$ cat config.mk
export PLATFORM = ihp-sg13g2
export DESIGN_NAME = piece_window_fetcher_flat
export DESIGN_NICKNAME = d
export VERILOG_FILES = /design/src/rtl/piece_window_fetcher_pkg.sv /design/src/rtl/piece_window_fetcher_if.sv /design/src/rtl/piece_window_fetcher_column_sampler.sv /design/src/rtl/piece_window_fetcher.sv /design/src/flat_wrapper.sv
export SDC_FILE = /design/constraint.sdc
export NUM_CORES = 1
export LEC_CHECK = 0
export BUFFER_PORTS_ARGS = -buffer_cell sg13g2_buf_2
export CAP_MARGIN = 20
export CORE_ASPECT_RATIO = 0.5
export CORE_MARGIN = 25
export CORE_UTILIZATION = 26
export DETAILED_ROUTE_END_ITERATION = 10
export PLACE_DENSITY_LB_ADDON = 0.05
export SLEW_MARGIN = 0
export SYNTH_ARGS = -nofsm -noshare
export SYNTH_HDL_FRONTEND = slang
export SYNTH_HIERARCHICAL = 1
export SYNTH_SLANG_ARGS = --single-unit
$ cat constraint.sdc
create_clock -name clk -period 2.5 [get_ports clk]
set_input_delay 0.25 -clock clk [delete_from_list [all_inputs] [get_ports clk]]
set_output_delay 0.25 -clock clk [all_outputs]
set_load 0.05 [all_outputs]
$ cat src/rtl/piece_window_fetcher_pkg.sv
`default_nettype none
// +----------------------------------------------------------------------------+
// | piece_window_fetcher_pkg                                                   |
// | Board geometry, game state type and fetcher FSM encoding.                  |
// | Revision: 1.0                                                              |
// +----------------------------------------------------------------------------+
package piece_window_fetcher_pkg;

  localparam int BOARD_WIDTH  = 10;
  localparam int BOARD_HEIGHT = 20;

  localparam int c_req_x_w = $clog2(BOARD_WIDTH);
  localparam int c_req_y_w = $clog2(BOARD_HEIGHT);

  // screen[x][y]; y=0 is the bottom row
  typedef struct packed {
    logic [BOARD_WIDTH-1:0][BOARD_HEIGHT-1:0] screen;
  } game_state_t;

  typedef enum logic [1:0] {
    IDLE  = 2'd0,
    FETCH = 2'd1,
    DONE  = 2'd2
  } win_fsm_t;

endpackage
`default_nettype wire

$ cat src/rtl/piece_window_fetcher_if.sv
`default_nettype none
// +----------------------------------------------------------------------------+
// | piece_window_fetcher_if                                                    |
// | Request/window handshake bundle between game logic and the fetcher.        |
// | Revision: 1.0                                                              |
// +----------------------------------------------------------------------------+
interface piece_window_fetcher_if #(
  parameter int WIN = 6
);
  import piece_window_fetcher_pkg::*;

  game_state_t              state;
  logic                     req_valid;
  logic                     req_ready;
  logic [c_req_x_w-1:0]     req_x;
  logic [c_req_y_w-1:0]     req_y;
  logic                     win_valid;
  logic                     win_ready;
  logic [WIN-1:0][WIN-1:0]  window;

  modport master (
    output state, req_valid, req_x, req_y, win_ready,
    input  req_ready, win_valid, window
  );

  modport slave (
    input  state, req_valid, req_x, req_y, win_ready,
    output req_ready, win_valid, window
  );

endinterface
`default_nettype wire

$ cat src/rtl/piece_window_fetcher_column_sampler.sv
`default_nettype none
// +----------------------------------------------------------------------------+
// | window_column_sampler                                                      |
// | One window column from the board at signed (wx, wy_base) with edge fills.  |
// | Revision: 1.0                                                              |
// +----------------------------------------------------------------------------+
module window_column_sampler
  import piece_window_fetcher_pkg::*;
#(
  parameter int   WIN        = 6,
  parameter int   COORD_W    = 7,
  parameter logic WALL_FILL  = 1'b1,
  parameter logic FLOOR_FILL = 1'b0,
  parameter logic CEIL_FILL  = 1'b0
) (
  input  game_state_t                state,
  input  logic signed [COORD_W-1:0]  wx,
  input  logic signed [COORD_W-1:0]  wy_base,
  output logic        [WIN-1:0]      column
);

  localparam logic signed [COORD_W-1:0] c_board_w = COORD_W'(BOARD_WIDTH);
  localparam logic signed [COORD_W-1:0] c_board_h = COORD_W'(BOARD_HEIGHT);

  logic                 w_wall;
  logic [c_req_x_w-1:0] w_x_idx;

  // A wall column wins over floor/ceiling, so it is decided once per column
  assign w_wall  = wx[COORD_W-1] || (wx >= c_board_w);
  assign w_x_idx = wx[c_req_x_w-1:0];

  for (genvar ly = 0; ly < WIN; ly++) begin : g_row
    logic signed [COORD_W-1:0] w_wy;
    logic [c_req_y_w-1:0]      w_y_idx;

    assign w_wy    = wy_base + COORD_W'(ly);
    assign w_y_idx = w_wy[c_req_y_w-1:0];

    assign column[ly] = w_wall                 ? WALL_FILL  :
                        w_wy[COORD_W-1]        ? FLOOR_FILL :
                        (w_wy >= c_board_h)    ? CEIL_FILL  :
                        state.screen[w_x_idx][w_y_idx];
  end

endmodule
`default_nettype wire

$ cat src/rtl/piece_window_fetcher.sv
`default_nettype none
// +----------------------------------------------------------------------------+
// | piece_window_fetcher                                                       |
// | Builds a WIN x WIN board window around a piece, one column per cycle.      |
// | Revision: 1.0                                                              |
// +----------------------------------------------------------------------------+
module piece_window_fetcher
  import piece_window_fetcher_pkg::*;
#(
  parameter int   WIN        = 6,
  parameter int   OFFSET_X   = 5,
  parameter int   OFFSET_Y   = 5,
  parameter logic WALL_FILL  = 1'b1,
  parameter logic FLOOR_FILL = 1'b0,
  parameter logic CEIL_FILL  = 1'b0
) (
  input  logic                    clk,
  input  logic                    reset_n,
  piece_window_fetcher_if.slave   bus
);

  localparam int c_max_board = (BOARD_WIDTH > BOARD_HEIGHT) ? BOARD_WIDTH : BOARD_HEIGHT;
  localparam int c_max_off   = (OFFSET_X > OFFSET_Y) ? OFFSET_X : OFFSET_Y;
  localparam int c_coord_w   = $clog2(c_max_board + WIN + c_max_off) + 2;
  localparam int c_col_w     = $clog2(WIN);
  localparam logic [c_col_w-1:0] c_last_col = c_col_w'(WIN - 1);

  win_fsm_t                       r_state;
  win_fsm_t                       w_next_state;
  logic                           w_req_ready;
  logic                           w_win_valid;
  logic                           w_accept;
  logic [c_col_w-1:0]             r_col;
  logic signed [c_coord_w-1:0]    r_wx_base;
  logic signed [c_coord_w-1:0]    r_wy_base;
  logic signed [c_coord_w-1:0]    w_wx;
  logic [WIN-1:0]                 w_column;
  logic [WIN-1:0][WIN-1:0]        r_window;

  always_ff @(posedge clk or negedge reset_n) begin
    if (!reset_n) r_state <= IDLE;
    else          r_state <= w_next_state;
  end

  always_comb begin
    w_next_state = r_state;
    w_req_ready  = 1'b0;
    w_win_valid  = 1'b0;
    case (r_state)
      IDLE: begin
        w_req_ready = 1'b1;
        if (bus.req_valid) w_next_state = FETCH;
      end
      FETCH: begin
        if (r_col == c_last_col) w_next_state = DONE;
      end
      DONE: begin
        w_win_valid = 1'b1;
        if (bus.win_ready) w_next_state = IDLE;
      end
      default: w_next_state = IDLE;
    endcase
  end

  assign w_accept = w_req_ready && bus.req_valid;

  // Offsets are folded in at accept time so each column only adds r_col
  always_ff @(posedge clk or negedge reset_n) begin
    if (!reset_n) begin
      r_col     <= '0;
      r_wx_base <= '0;
      r_wy_base <= '0;
      r_window  <= '0;
    end else if (w_accept) begin
      r_col     <= '0;
      r_wx_base <= c_coord_w'(bus.req_x) - c_coord_w'(OFFSET_X);
      r_wy_base <= c_coord_w'(bus.req_y) - c_coord_w'(OFFSET_Y);
    end else if (r_state == FETCH) begin
      r_window[r_col] <= w_column;
      r_col           <= (r_col == c_last_col) ? '0 : r_col + c_col_w'(1);
    end
  end

  assign w_wx = r_wx_base + c_coord_w'(r_col);

  window_column_sampler #(
    .WIN        (WIN),
    .COORD_W    (c_coord_w),
    .WALL_FILL  (WALL_FILL),
    .FLOOR_FILL (FLOOR_FILL),
    .CEIL_FILL  (CEIL_FILL)
  ) u_sampler (
    .state   (bus.state),
    .wx      (w_wx),
    .wy_base (r_wy_base),
    .column  (w_column)
  );

  assign bus.req_ready = w_req_ready;
  assign bus.win_valid = w_win_valid;
  assign bus.window    = r_window;

endmodule
`default_nettype wire
$ cat src/flat_wrapper.sv
// flat-port wrapper written by rule: the top's interface ports become plain ports
module piece_window_fetcher_flat import piece_window_fetcher_pkg::*;
#(
  parameter int   WIN        = 6,
  parameter int   OFFSET_X   = 5,
  parameter int   OFFSET_Y   = 5,
  parameter logic WALL_FILL  = 1'b1,
  parameter logic FLOOR_FILL = 1'b0,
  parameter logic CEIL_FILL  = 1'b0
)
  (clk, reset_n, bus_state, bus_req_valid, bus_req_x, bus_req_y, bus_win_ready, bus_req_ready, bus_win_valid, bus_window);
  piece_window_fetcher_if #(.WIN(WIN)) bus_i ();
  input  logic clk;
  input  logic reset_n;
  input wire logic [$bits(bus_i.state)-1:0] bus_state;
  input wire logic [$bits(bus_i.req_valid)-1:0] bus_req_valid;
  input wire logic [$bits(bus_i.req_x)-1:0] bus_req_x;
  input wire logic [$bits(bus_i.req_y)-1:0] bus_req_y;
  input wire logic [$bits(bus_i.win_ready)-1:0] bus_win_ready;
  output wire logic [$bits(bus_i.req_ready)-1:0] bus_req_ready;
  output wire logic [$bits(bus_i.win_valid)-1:0] bus_win_valid;
  output wire logic [$bits(bus_i.window)-1:0] bus_window;
  assign bus_i.state = bus_state;
  assign bus_i.req_valid = bus_req_valid;
  assign bus_i.req_x = bus_req_x;
  assign bus_i.req_y = bus_req_y;
  assign bus_i.win_ready = bus_win_ready;
  assign bus_req_ready = bus_i.req_ready;
  assign bus_win_valid = bus_i.win_valid;
  assign bus_window = bus_i.window;
  piece_window_fetcher #(.WIN(WIN), .OFFSET_X(OFFSET_X), .OFFSET_Y(OFFSET_Y), .WALL_FILL(WALL_FILL), .FLOOR_FILL(FLOOR_FILL), .CEIL_FILL(CEIL_FILL)) u_core (.clk(clk), .reset_n(reset_n), .bus(bus_i));
endmodule
# Word-level counts from Yosys, hierarchy flattened
# Cells that the tools add are included.
dict set report word_totals {
  register_bits 55
  inputBits 213
  output_inout_bits 38
  word_cells 93
}
dict set report op_classes {
  add_sub_neg 9
  order_cmp 16
  n_eq_ne 6
  n_mux 44
  bitwise 1
  reduce_logical 7
}
# op count
set ops {}
lappend ops {{20-bit binary-select mux with 4-bit select} 1}
lappend ops {{7-bit by 6-bit >= comparator with 1-bit output, second input constant} 6}
lappend ops {{36-bit bitwise mux} 1}
lappend ops {{5-bit by 6-bit less-than comparator with 1-bit output, second input constant} 6}
lappend ops {{1-bit binary-select mux with 5-bit select} 6}
lappend ops {{1-bit 2-to-1 mux} 26}
lappend ops {{20-bit 2-to-1 mux} 1}
lappend ops {{6-bit demux with 3-bit select} 1}
lappend ops {{7-bit by 3-bit adder with 7-bit output, second input constant} 2}
lappend ops {{7-bit by 4-bit adder with 7-bit output, second input constant} 2}
lappend ops {{3-bit 2-to-1 mux} 3}
lappend ops {{7-bit by 2-bit adder with 7-bit output, second input constant} 1}
lappend ops {{7-bit by 3-bit adder with 7-bit output} 1}
lappend ops {{7-bit by 5-bit >= comparator with 1-bit output, second input constant} 1}
lappend ops {{2-bit 2-to-1 mux} 3}
lappend ops {{6-bit 2-to-1 mux} 1}
lappend ops {{2-bit != test, second input constant} 3}
lappend ops {{2-bit case mux with 3 select lines} 1}
lappend ops {{5-bit by 3-bit subtractor with 6-bit output, second input constant} 1}
lappend ops {{4-bit by 5-bit less-than comparator with 1-bit output, second input constant} 1}
lappend ops {{4-bit by 3-bit subtractor with 5-bit output, second input constant} 1}
lappend ops {{3-bit by 4-bit less-than comparator with 1-bit output, second input constant} 1}
lappend ops {{3-bit by 1-bit adder with 3-bit output, second input constant} 1}
lappend ops {{3-bit == test, second input constant} 1}
lappend ops {{other kinds (10)} 11}

# Logic depth before layout (Yosys ltp)
# Gate-level depths: netlist of the first run.
dict set report depth {
  depth_word 9
  ltp_mapped 17
  depth_no_buf 13
}

# Modules after synthesis
# The synthesis of the first run kept the hierarchy.
# mod instances cells_each area_per_inst_um2 seq_area_each_um2
set by_module_without_submodules {}
lappend by_module_without_submodules {window_column_sampler 1 391 5369.9 0.0}
lappend by_module_without_submodules {piece_window_fetcher 1 178 4136.8 2547.4}

# Worst setup path before layout of the first run
# Ideal clock, no wire load.
dict set report synth_timing {
  path_kind {reg-to-reg}
  start {register u_core.r_col[0]}
  end {register u_core.r_window, in the netlist u_core/bus.window[25]}
  t_arrival_ns 2.158
  required_ns 2.377
  path_slack_ns 0.219
  path_stages_with_launch 17
  n_path_buf 3
  period_less_slack_ns 2.281
  path_cell_list {dfrbpq_1 buf_4 and2_1 nor2_1 nor2_1 xnor2_1 buf_16 buf_16 mux2_1 mux4_1 a21o_1 mux2_1 mux4_1 and3_1 nor4_1 a22oi_1 mux2_1}
}
dict set report synth_via {
  elab_chain_len 9
  word_cells_on_any_way 16
  cone_classes {add/sub: 1; order compare: 3; mux: 10; reduce/logical: 2}
}
# element line_no
set synth_lines {}
lappend synth_lines {{start: declaration} piece_window_fetcher.sv:33} ;# logic [c_col_w-1:0] r_col;
lappend synth_lines {{start signal: assignment} piece_window_fetcher.sv:80} ;# r_col <= (r_col == c_last_col) ? '0 : r_col + c_col_w'(1);
lappend synth_lines {{7-bit by 3-bit adder with 7-bit output *} piece_window_fetcher.sv:84} ;# assign w_wx = r_wx_base + c_coord_w'(r_col);
lappend synth_lines {{net u_core.w_wx[2]} piece_window_fetcher.sv:36} ;# logic signed [c_coord_w-1:0] w_wx;
lappend synth_lines {{20-bit binary-select mux with 4-bit select} piece_window_fetcher_column_sampler.sv:42} ;# state.screen[w_x_idx][w_y_idx];
lappend synth_lines {{20-bit 2-to-1 mux (implied by the code)} piece_window_fetcher_column_sampler.sv:42}
lappend synth_lines {{1-bit binary-select mux with 5-bit select} piece_window_fetcher_column_sampler.sv:42}
lappend synth_lines {{1-bit 2-to-1 mux (implied by the code)} piece_window_fetcher_column_sampler.sv:42}
lappend synth_lines {{1-bit 2-to-1 mux} piece_window_fetcher_column_sampler.sv:41} ;# (w_wy >= c_board_h) ? CEIL_FILL :
lappend synth_lines {{1-bit 2-to-1 mux} piece_window_fetcher_column_sampler.sv:40} ;# w_wy[COORD_W-1] ? FLOOR_FILL :
lappend synth_lines {{1-bit 2-to-1 mux *} piece_window_fetcher_column_sampler.sv:39} ;# assign column[ly] = w_wall ? WALL_FILL :
lappend synth_lines {{net u_core.w_column[1]} piece_window_fetcher.sv:37} ;# logic [WIN-1:0] w_column;
lappend synth_lines {{36-bit bitwise mux *} piece_window_fetcher.sv:79} ;# r_window[r_col] <= w_column;
lappend synth_lines {{end signal: indexed assignment} piece_window_fetcher.sv:79}
lappend synth_lines {{end: declaration} piece_window_fetcher.sv:38} ;# logic [WIN-1:0][WIN-1:0] r_window;
# The timed path passes the listed nets; every way through them passes the cells marked *. The select of a mux whose other input is x is not followed.
# A chain may end at the register's enable or synchronous reset.

# Worst setup path after layout of the first run
dict set report layout_timing {
  start {register u_core.r_wx_base[0]}
  end {register u_core.r_window, in the netlist u_core/bus.window[1]}
}
dict set report layout_via {
  elab_chain_len 9
  word_cells_on_any_way 11
  cone_classes {add/sub: 1; order compare: 1; mux: 8; reduce/logical: 1}
}
# element line_no
set layout_lines {}
lappend layout_lines {{start: declaration} piece_window_fetcher.sv:34} ;# logic signed [c_coord_w-1:0] r_wx_base;
lappend layout_lines {{start signal: assignment} piece_window_fetcher.sv:76} ;# r_wx_base <= c_coord_w'(bus.req_x) - c_coord_w'(OFFSET_X);
lappend layout_lines {{7-bit by 3-bit adder with 7-bit output *} piece_window_fetcher.sv:84}
lappend layout_lines {{net u_core.w_wx[2]} piece_window_fetcher.sv:36}
lappend layout_lines {{20-bit binary-select mux with 4-bit select} piece_window_fetcher_column_sampler.sv:42}
lappend layout_lines {{20-bit 2-to-1 mux (implied by the code)} piece_window_fetcher_column_sampler.sv:42}
lappend layout_lines {{1-bit binary-select mux with 5-bit select} piece_window_fetcher_column_sampler.sv:42}
lappend layout_lines {{1-bit 2-to-1 mux (implied by the code)} piece_window_fetcher_column_sampler.sv:42}
lappend layout_lines {{1-bit 2-to-1 mux} piece_window_fetcher_column_sampler.sv:41}
lappend layout_lines {{1-bit 2-to-1 mux} piece_window_fetcher_column_sampler.sv:40}
lappend layout_lines {{1-bit 2-to-1 mux *} piece_window_fetcher_column_sampler.sv:39}
lappend layout_lines {{net u_core.w_column[1]} piece_window_fetcher.sv:37}
lappend layout_lines {{36-bit bitwise mux *} piece_window_fetcher.sv:79}
# Marks and branches as above.

==> flow_summary_export.csv, run 1 <==
group,metric,value,unit
sta,fmax,429,MHz
synthesis,synth_xor_area_share,1.98,%
route,drtIter0Drc,210,
route,route.detailed.drc,0,
clock_tree,root_buffer,"buf_8",
synthesis,synth_top_area_cell,"dfrbpq_1",
global_route,gr-total-overflow,0,
synthesis,synth_nets,782,
synthesis,synth.area.mux_share,33.6,%
setup_path,endpoint_kind,"flop",
synthesis,ys_top_cells_by_area,"dfrbpq_1 27%, mux2_1 20%, mux4_1 13%, o21ai_1 4.7%, nor2_1 4.7%",
floorplanning,coreArea,35700,um2
final_layout,area_growth_syn_to_layout,30.4,%
sta,drv_fanout,0,
placed_design,gp_congestion,0.583,
global_route,grtUsageTotal,6.81,%
synthesis,ys_ff_latch,52,
route,dr_total_vias,5305,
clock_tree,clock-sinks,52,
synthesis,yosys.area_share.simple,18.5,%
setup_path,critPathBufInv,3,
route,dr_wl_metal4,297,um
synthesis,ys_top_cells_by_count,"107 x mux2_1, 61 x nor2_1, 52 x dfrbpq_1",
setup_path,cp.required,2560,ps
synthesis,synth.most_common_cell,"mux2_1",
sta,finalCritPeriodShare,93.1,%
flow_run,max_cap_violations,0,
synthesis,synth_cells,569,
sta,slew-limit-headroom,81.9,%
floorplanning,io_pins,251,
setup_path,crit_path_frequent_cell,"mux2_1",
setup_path,critPathMaxStageDelay,220,ps
synthesis,ys_seq_area_share,26.8,%
setup_path,critPathKind,"flop to flop",
sta,finalSetupViolCount,0,
setup_path,critical-path-slowest-cell,"mux4_1",
floorplanning,die_h,185,um
floorplanning,initial_utilization,26.6,%
clock_tree,clockBufferDepth,2,
global_route,grt_max_degree,9,
floorplanning,fp.dieW,320,um
clock_tree,cts_hold_buf,0,
synthesis,synthFlopType,"dfrbpq_1",
final_layout,final_nets,1095,
setup_path,path_max_fanout,8,
clock_tree,cts_tree,"done",
sta,hold_viol_final,0,
synthesis,yosysUniqueCellTypes,37,
route,drtAntennaViolNets,0,
synthesis,synth_area,9510,um2
synthesis,synth_comb_area_leader,"multiplexers",
placed_design,io_buffers,250,
route,wl,32200,um
floorplanning,dieArea,59300,um2
sta,worst_pin_slew,453,ps
route,routedWlPerCell,36.4,um
sta,setup_tns,0,ps
global_route,grt_pass1_vias,5804,
worst_hold_path,hp-class,"input port to flop",
synthesis,synth.avg_cell_area,16.7,um2
route,vias_per_cell,6.00,
status,outcome,"completed",
floorplanning,taps,0,
final_layout,diodes,0,
clock_tree,h-tree-depth,3,
sta,min_period,2330,ps
sta,final_max_slew_viol_count,0,
placed_design,dp_hpwl,28000,um
synthesis,yosysWarnings,5,
route,wl_metal2,17900,um
route,first_pass_iters,4,
setup_path,path_cells,"and2_1 > nor2_1 > nor2_1 > xnor2_1 > buf_8 > buf_2 > mux2_1 > mux4_1 > a21o_1 > mux2_1 > mux4_1 > and3_1 > nor4_1 > a22oi_1 > buf_4 > mux2_1",
sta,fin_worst_skew,5.05,ps
global_route,grt_pass1_wl,45200,um
clock_tree,clkLatencyLatePin,180,ps
final_layout,drive_above_1_share,35.6,%
setup_path,cp_top_family,"multiplexers",
global_route,antenna_found_initial,0,
setup_path,worstPathArrival,2390,ps
setup_path,critPathLaunchType,"flop",
route,wl_metal3,14000,um
clock_tree,path_clk_slew,40,ps
synthesis,synth_compound_area_share,11.3,%
floorplanning,fp-row-count,35,
clock_tree,cts_buffers,9,
synthesis,synth_top_area_share,26.8,%
==> state kept, by name, summed over array words and instances (netlist names) <==
signal / flops
u_core/bus.window: 36
u_core/r_wy_base: 6
u_core/r_wx_base: 5
u_core/r_col: 3
u_core/r_state: 2
==> stage by stage <==
stage | setup WS (ps) | hold slack (ps) | std cells | util [%] | instance area, um2
detailed placement | -54.7 | 280 | 859 | 33.6 | 12000
global placement | -43.8 | 275 | 859 | 33.6 | 12000
floorplan | 219 | 260 | 569 | - | 9510
global route | -13.3 | 227 | 884 | 34.7 | 12400
CTS | 6.14 | 231 | 873 | 34.2 | 12200
finish | 171 | 236 | 884 | 34.7 | 12400
==> area by class of cell <==
type	count	area [um2]
Fill cell	2406	23300
Multi-Input combinational cell	458	6290
Timing Repair Buffer	346	3240
Sequential cell	52	2550
Clock buffer	9	212
Inverter	15	87.1
Clock inverter	4	21.8
==> worst reg2reg max path: stages, from the launching register on <==
cell      delay, ps
dfrbpq_1        200
and2_1          110
nor2_1           40
nor2_1           70
xnor2_1         130
buf_8           120
buf_2           110
mux2_1          170
mux4_1          190
a21o_1          140
mux2_1          130
mux4_1          220
and3_1          100
nor4_1          150
a22oi_1         110
buf_4           110
mux2_1          120
==> cells in the final DEF (no fill, tap or decap), types with 2 or more instances in the layout <==
| cell type | n |
|---|---|
| and2_1 | 21 |
| a21oi_1 | 18 |
| nor2_2 | 2 |
| nand3_1 | 15 |
| xnor2_1 | 9 |
| buf_1 | 67 |
| or3_1 | 8 |
| mux2_1 | 107 |
| a21o_1 | 8 |
| nand2_1 | 34 |
| nand4_1 | 4 |
| nand2_2 | 4 |
| xor2_1 | 4 |
| nor3_1 | 9 |
| nand2b_2 | 2 |
| nor2b_1 | 3 |
| or4_1 | 2 |
| a21oi_2 | 3 |
| inv_1 | 18 |
| nor2_1 | 61 |
| o21ai_1 | 49 |
| nor3_2 | 8 |
| buf_2 | 263 |
| and3_1 | 4 |
| dfrbpq_1 | 51 |
| mux4_1 | 33 |
| a22oi_1 | 21 |
| buf_4 | 4 |
| buf_8 | 20 |
| or2_1 | 4 |
| nand2b_1 | 6 |
| nor4_1 | 6 |
| a221oi_1 | 7 |
==> repair_timing <==
item | 4_1_cts | 5_1_grt
resized for setup | 1 | 18
setup buffers | 1 | 11
setup endpoints to repair | 12 | 36
pin swaps | 1 | 11
==> final timing paths <==
| path | to | start | depth (start not counted) | slack [ps] |
|---|---|---|---|---|
| max | u_core/bus.window[1]$_DFFE_PN0P_ | u_core/r_wx_base[0]$_DFFE_PN0P_ | 16 | 170 |
| min | u_core/r_wx_base[4]$_DFFE_PN0P_ | bus_req_x[3] | 2 | 240 |
| max reg2reg | u_core/bus.window[1]$_DFFE_PN0P_ | u_core/r_wx_base[0]$_DFFE_PN0P_ | 16 | 170 |
| min reg2reg | u_core/r_wx_base[3]$_DFFE_PN0P_ | u_core/r_wx_base[3]$_DFFE_PN0P_ | 2 | 290 |
| max in group asynchronous | u_core/bus.window[12]$_DFFE_PN0P_ | reset_n | 3 | 1680 |
| min in group asynchronous | u_core/bus.window[20]$_DFFE_PN0P_ | reset_n | 1 | 290 |
==> layer usage <==
| metal | vias up | share of wire [%] | track usage (%) |
|---|---|---|---|
| Metal1 | 2798 | - | - |
| Metal2 | 2453 | 56 | 17.2 |
| Metal3 | 54 | 44 | 10.8 |
| Metal4 | 0 | 0.92 | 0 |
| Metal5 | - | 0 | 0 |
==> cells by family (layout without fill, tap and decap cells) <==
logic type / count (synthesis) / after routing
AO/OA/AOI/OAI: 107 / 107
XOR/XNOR: 13 / 13
buffers and inverters: 59 / 374
flip-flops: 52 / 52
multiplexers: 140 / 140
AND/OR/NAND/NOR: 198 / 198
Power of run 1 is left out: the tool's default activity adds up to more than one toggle a clock period on the data nets, which glitch-free logic cannot reach.
==> run 2, diff against run 1 <==
--- a/config.mk
+++ b/config.mk
@@ -12,8 +12,8 @@
 export CORE_UTILIZATION = 26
 export DETAILED_ROUTE_END_ITERATION = 10
 export PLACE_DENSITY_LB_ADDON = 0.05
+export RECOVER_POWER = 50
 export SLEW_MARGIN = 0
 export SYNTH_ARGS = -nofsm -noshare
 export SYNTH_HDL_FRONTEND = slang
-export SYNTH_HIERARCHICAL = 1
 export SYNTH_SLANG_ARGS = --single-unit
==> run 2 against run 1 <==
Core utilization up 1.6 points. Worst setup slack worse by 6.3 ps. Clock-buffer cell count unchanged.
==> flow_summary_export.csv, run 2 <==
group,metric,value,unit
floorplanning,io_pins,251,
final_layout,layout_commonest_cell,"buf_2",
setup_path,critPathLaunchType,"flop",
sta,finalCritPeriodShare,93.4,%
clock_tree,clock-sinks,52,
synthesis,synth_top_area_share,27.4,%
sta,fmax,428,MHz
final_layout,diodes,0,
flow_run,max_cap_violations,0,
placed_design,gp_congestion,0.618,
floorplanning,fp-row-count,34,
sta,finalSetupViolCount,0,
sta,hold_viol_final,0,
worst_hold_path,hp-class,"input port to flop",
floorplanning,initial_utilization,27.1,%
sta,setup_tns,0,ps
global_route,grt_pass1_vias,6262,
floorplanning,die_h,184,um
sta,worst_pin_slew,517,ps
synthesis,yosysWarnings,1,
synthesis,synth.avg_cell_area,15.3,um2
clock_tree,cts_buffers,9,
synthesis,synth_top_area_cell,"dfrbpq_1",
synthesis,ys_top_cells_by_area,"dfrbpq_1 27%, mux4_1 18%, a221oi_1 7.2%, a21oi_1 5.1%, mux2_1 4.9%",
global_route,antenna_found_initial,0,
global_route,grtUsageTotal,7.34,%
route,routedWlPerCell,35.9,um
clock_tree,root_buffer,"buf_8",
synthesis,yosysUniqueCellTypes,34,
sta,min_period,2330,ps
final_layout,largest_register_ff_count,36,
sta,fin_ws,165,ps
synthesis,ys_top_cells_by_count,"59 x nor2_1, 52 x a21oi_1, 52 x dfrbpq_1",
setup_path,worstPathArrival,2370,ps
sta,drv_fanout,0,
final_layout,area_growth_syn_to_layout,34.1,%
final_layout,utilization,36.4,%
setup_path,critPathKind,"flop to flop",
sta,final_max_slew_viol_count,0,
clock_tree,path_clk_slew,30,ps
sta,slew-limit-headroom,79.4,%
route,wl,33800,um
clock_tree,clockBufferDepth,2,
synthesis,synth.most_common_cell,"nor2_1",
placed_design,io_buffers,250,
setup_path,path_max_fanout,8,
floorplanning,taps,0,
final_layout,final_cell_mix,"249 x buf_2, 121 x buf_1, 59 x nor2_1",
final_layout,drive_above_1_share,30.4,%
clock_tree,cts_tree,"done",
status,outcome,"completed",
clock_tree,cts_hold_buf,0,
placed_design,pre_cts_slack,-28.2,ps
synthesis,ys_seq_area_share,27.4,%
global_route,grt_pass1_wl,48900,um
route,vias_per_cell,6.15,
setup_path,endpoint_kind,"flop",
global_route,gr-total-overflow,0,
sta,rsz0062_at_grt,"true",
setup_path,cp.required,2540,ps
floorplanning,coreArea,34300,um2
synthesis,synth_nets,822,
clock_tree,h-tree-depth,3,
synthesis,ys_ff_latch,52,
floorplanning,dieArea,58300,um2
route,route.detailed.drc,0,
route,first_pass_iters,4,
synthesis,synth_cells,609,
global_route,grt_max_degree,9,
synthesis,synthFlopType,"dfrbpq_1",
sta,fin_worst_skew,2.32,ps
floorplanning,fp.dieW,318,um
route,drtIter0Drc,288,
route,dr_total_vias,5783,
final_layout,final_nets,1152,
clock_tree,clkLatencyLatePin,180,ps
synthesis,synth_area,9300,um2
placed_design,dp_hpwl,29300,um
route,drtAntennaViolNets,0,
==> run 2: changes by cell type after synthesis, moves of 7 or more <==
cell      change
a21oi_1      +31
nand2_1       +9
a221oi_1     +39
buf_1        +26
buf_4         -7
and2_1        +9
mux2_1       -82
inv_1         +7
buf_2        +12
mux4_1       +11
==> run 2: per-layer routing <==
metal	up-vias	wire, um	global-route usage (%)
Metal5	-	0	0
Metal3	65	15400	12.2
Metal2	2691	17900	17.7
Metal1	3027	-	-
Metal4	0	453	0.0810
==> run 2: cells by family (layout without fill, tap and decap cells) <==
group	count (synthesis)	after routing	share of synthesized area, %
and+or+nand+nor	210	210	19.4
AOI/OAI and AO/OA	178	178	21.1
xor gates and xnor gates	12	12	1.87
muxes	69	69	22.9
DFF	52	52	27.4
buffers and inverters	88	420	7.35
==> run 2: layout make-up <==
| class | count | area [um2] |
|---|---|---|
| Clock buffer | 9 | 212 |
| Clock inverter | 4 | 21.8 |
| Fill cell | 2334 | 21800 |
| Inverter | 21 | 114 |
| Multi-Input combinational cell | 469 | 6100 |
| Sequential cell | 52 | 2550 |
| Timing Repair Buffer | 386 | 3480 |
==> run 2: worst paths after layout <==
kind | start | endpoint | slack (ps) | cells past startpoint
max | u_core.r_wx_base[0]$_DFFE_PN0P_ | u_core.bus.window[13]$_DFFE_PN0P_ | 170 | 15
min | bus_req_x[3] | u_core.r_wx_base[5]$_DFFE_PN0P_ | 230 | 2
max reg2reg | u_core.r_wx_base[0]$_DFFE_PN0P_ | u_core.bus.window[13]$_DFFE_PN0P_ | 170 | 15
min reg2reg | u_core.bus.window[9]$_DFFE_PN0P_ | u_core.bus.window[9]$_DFFE_PN0P_ | 280 | 2
max in group asynchronous | reset_n | u_core.r_wy_base[1]$_DFFE_PN0P_ | 1490 | 4
min in group asynchronous | reset_n | u_core.bus.window[31]$_DFFE_PN0P_ | 350 | 1
==> run 2: what timing repair did <==
action,CTS,global route
pin swaps,2,18
gates cloned,0,0
setup endpoints to repair,7,36
resized for setup,0,22
setup buffers,2,21
==> run 2: worst max-delay path: stages, from the launching register on <==
cell and delay (ps):
dfrbpq_2 190, a21o_2 150, a21oi_2 80, xnor2_1 130, buf_8 120, buf_8 90, mux4_1 150, a221oi_1 260
buf_2 160, mux4_1 190, nor4_1 50, a221oi_1 190, nand3b_1 130, nor2b_2 130, buf_8 100, a21oi_1 50
==> run 2: per-stage QoR <==
stage | area, um2 | hold slack [ps] | instances
5_1_grt | 12500 | 214 | 941
3_5_place_dp | 12000 | 275 | 905
6_report | 12500 | 228 | 941
4_1_cts | 12300 | 212 | 920
2_1_floorplan | 9300 | 274 | 609
3_3_place_gp | 12000 | 272 | 905
Power of run 2 is left out for the same reason.
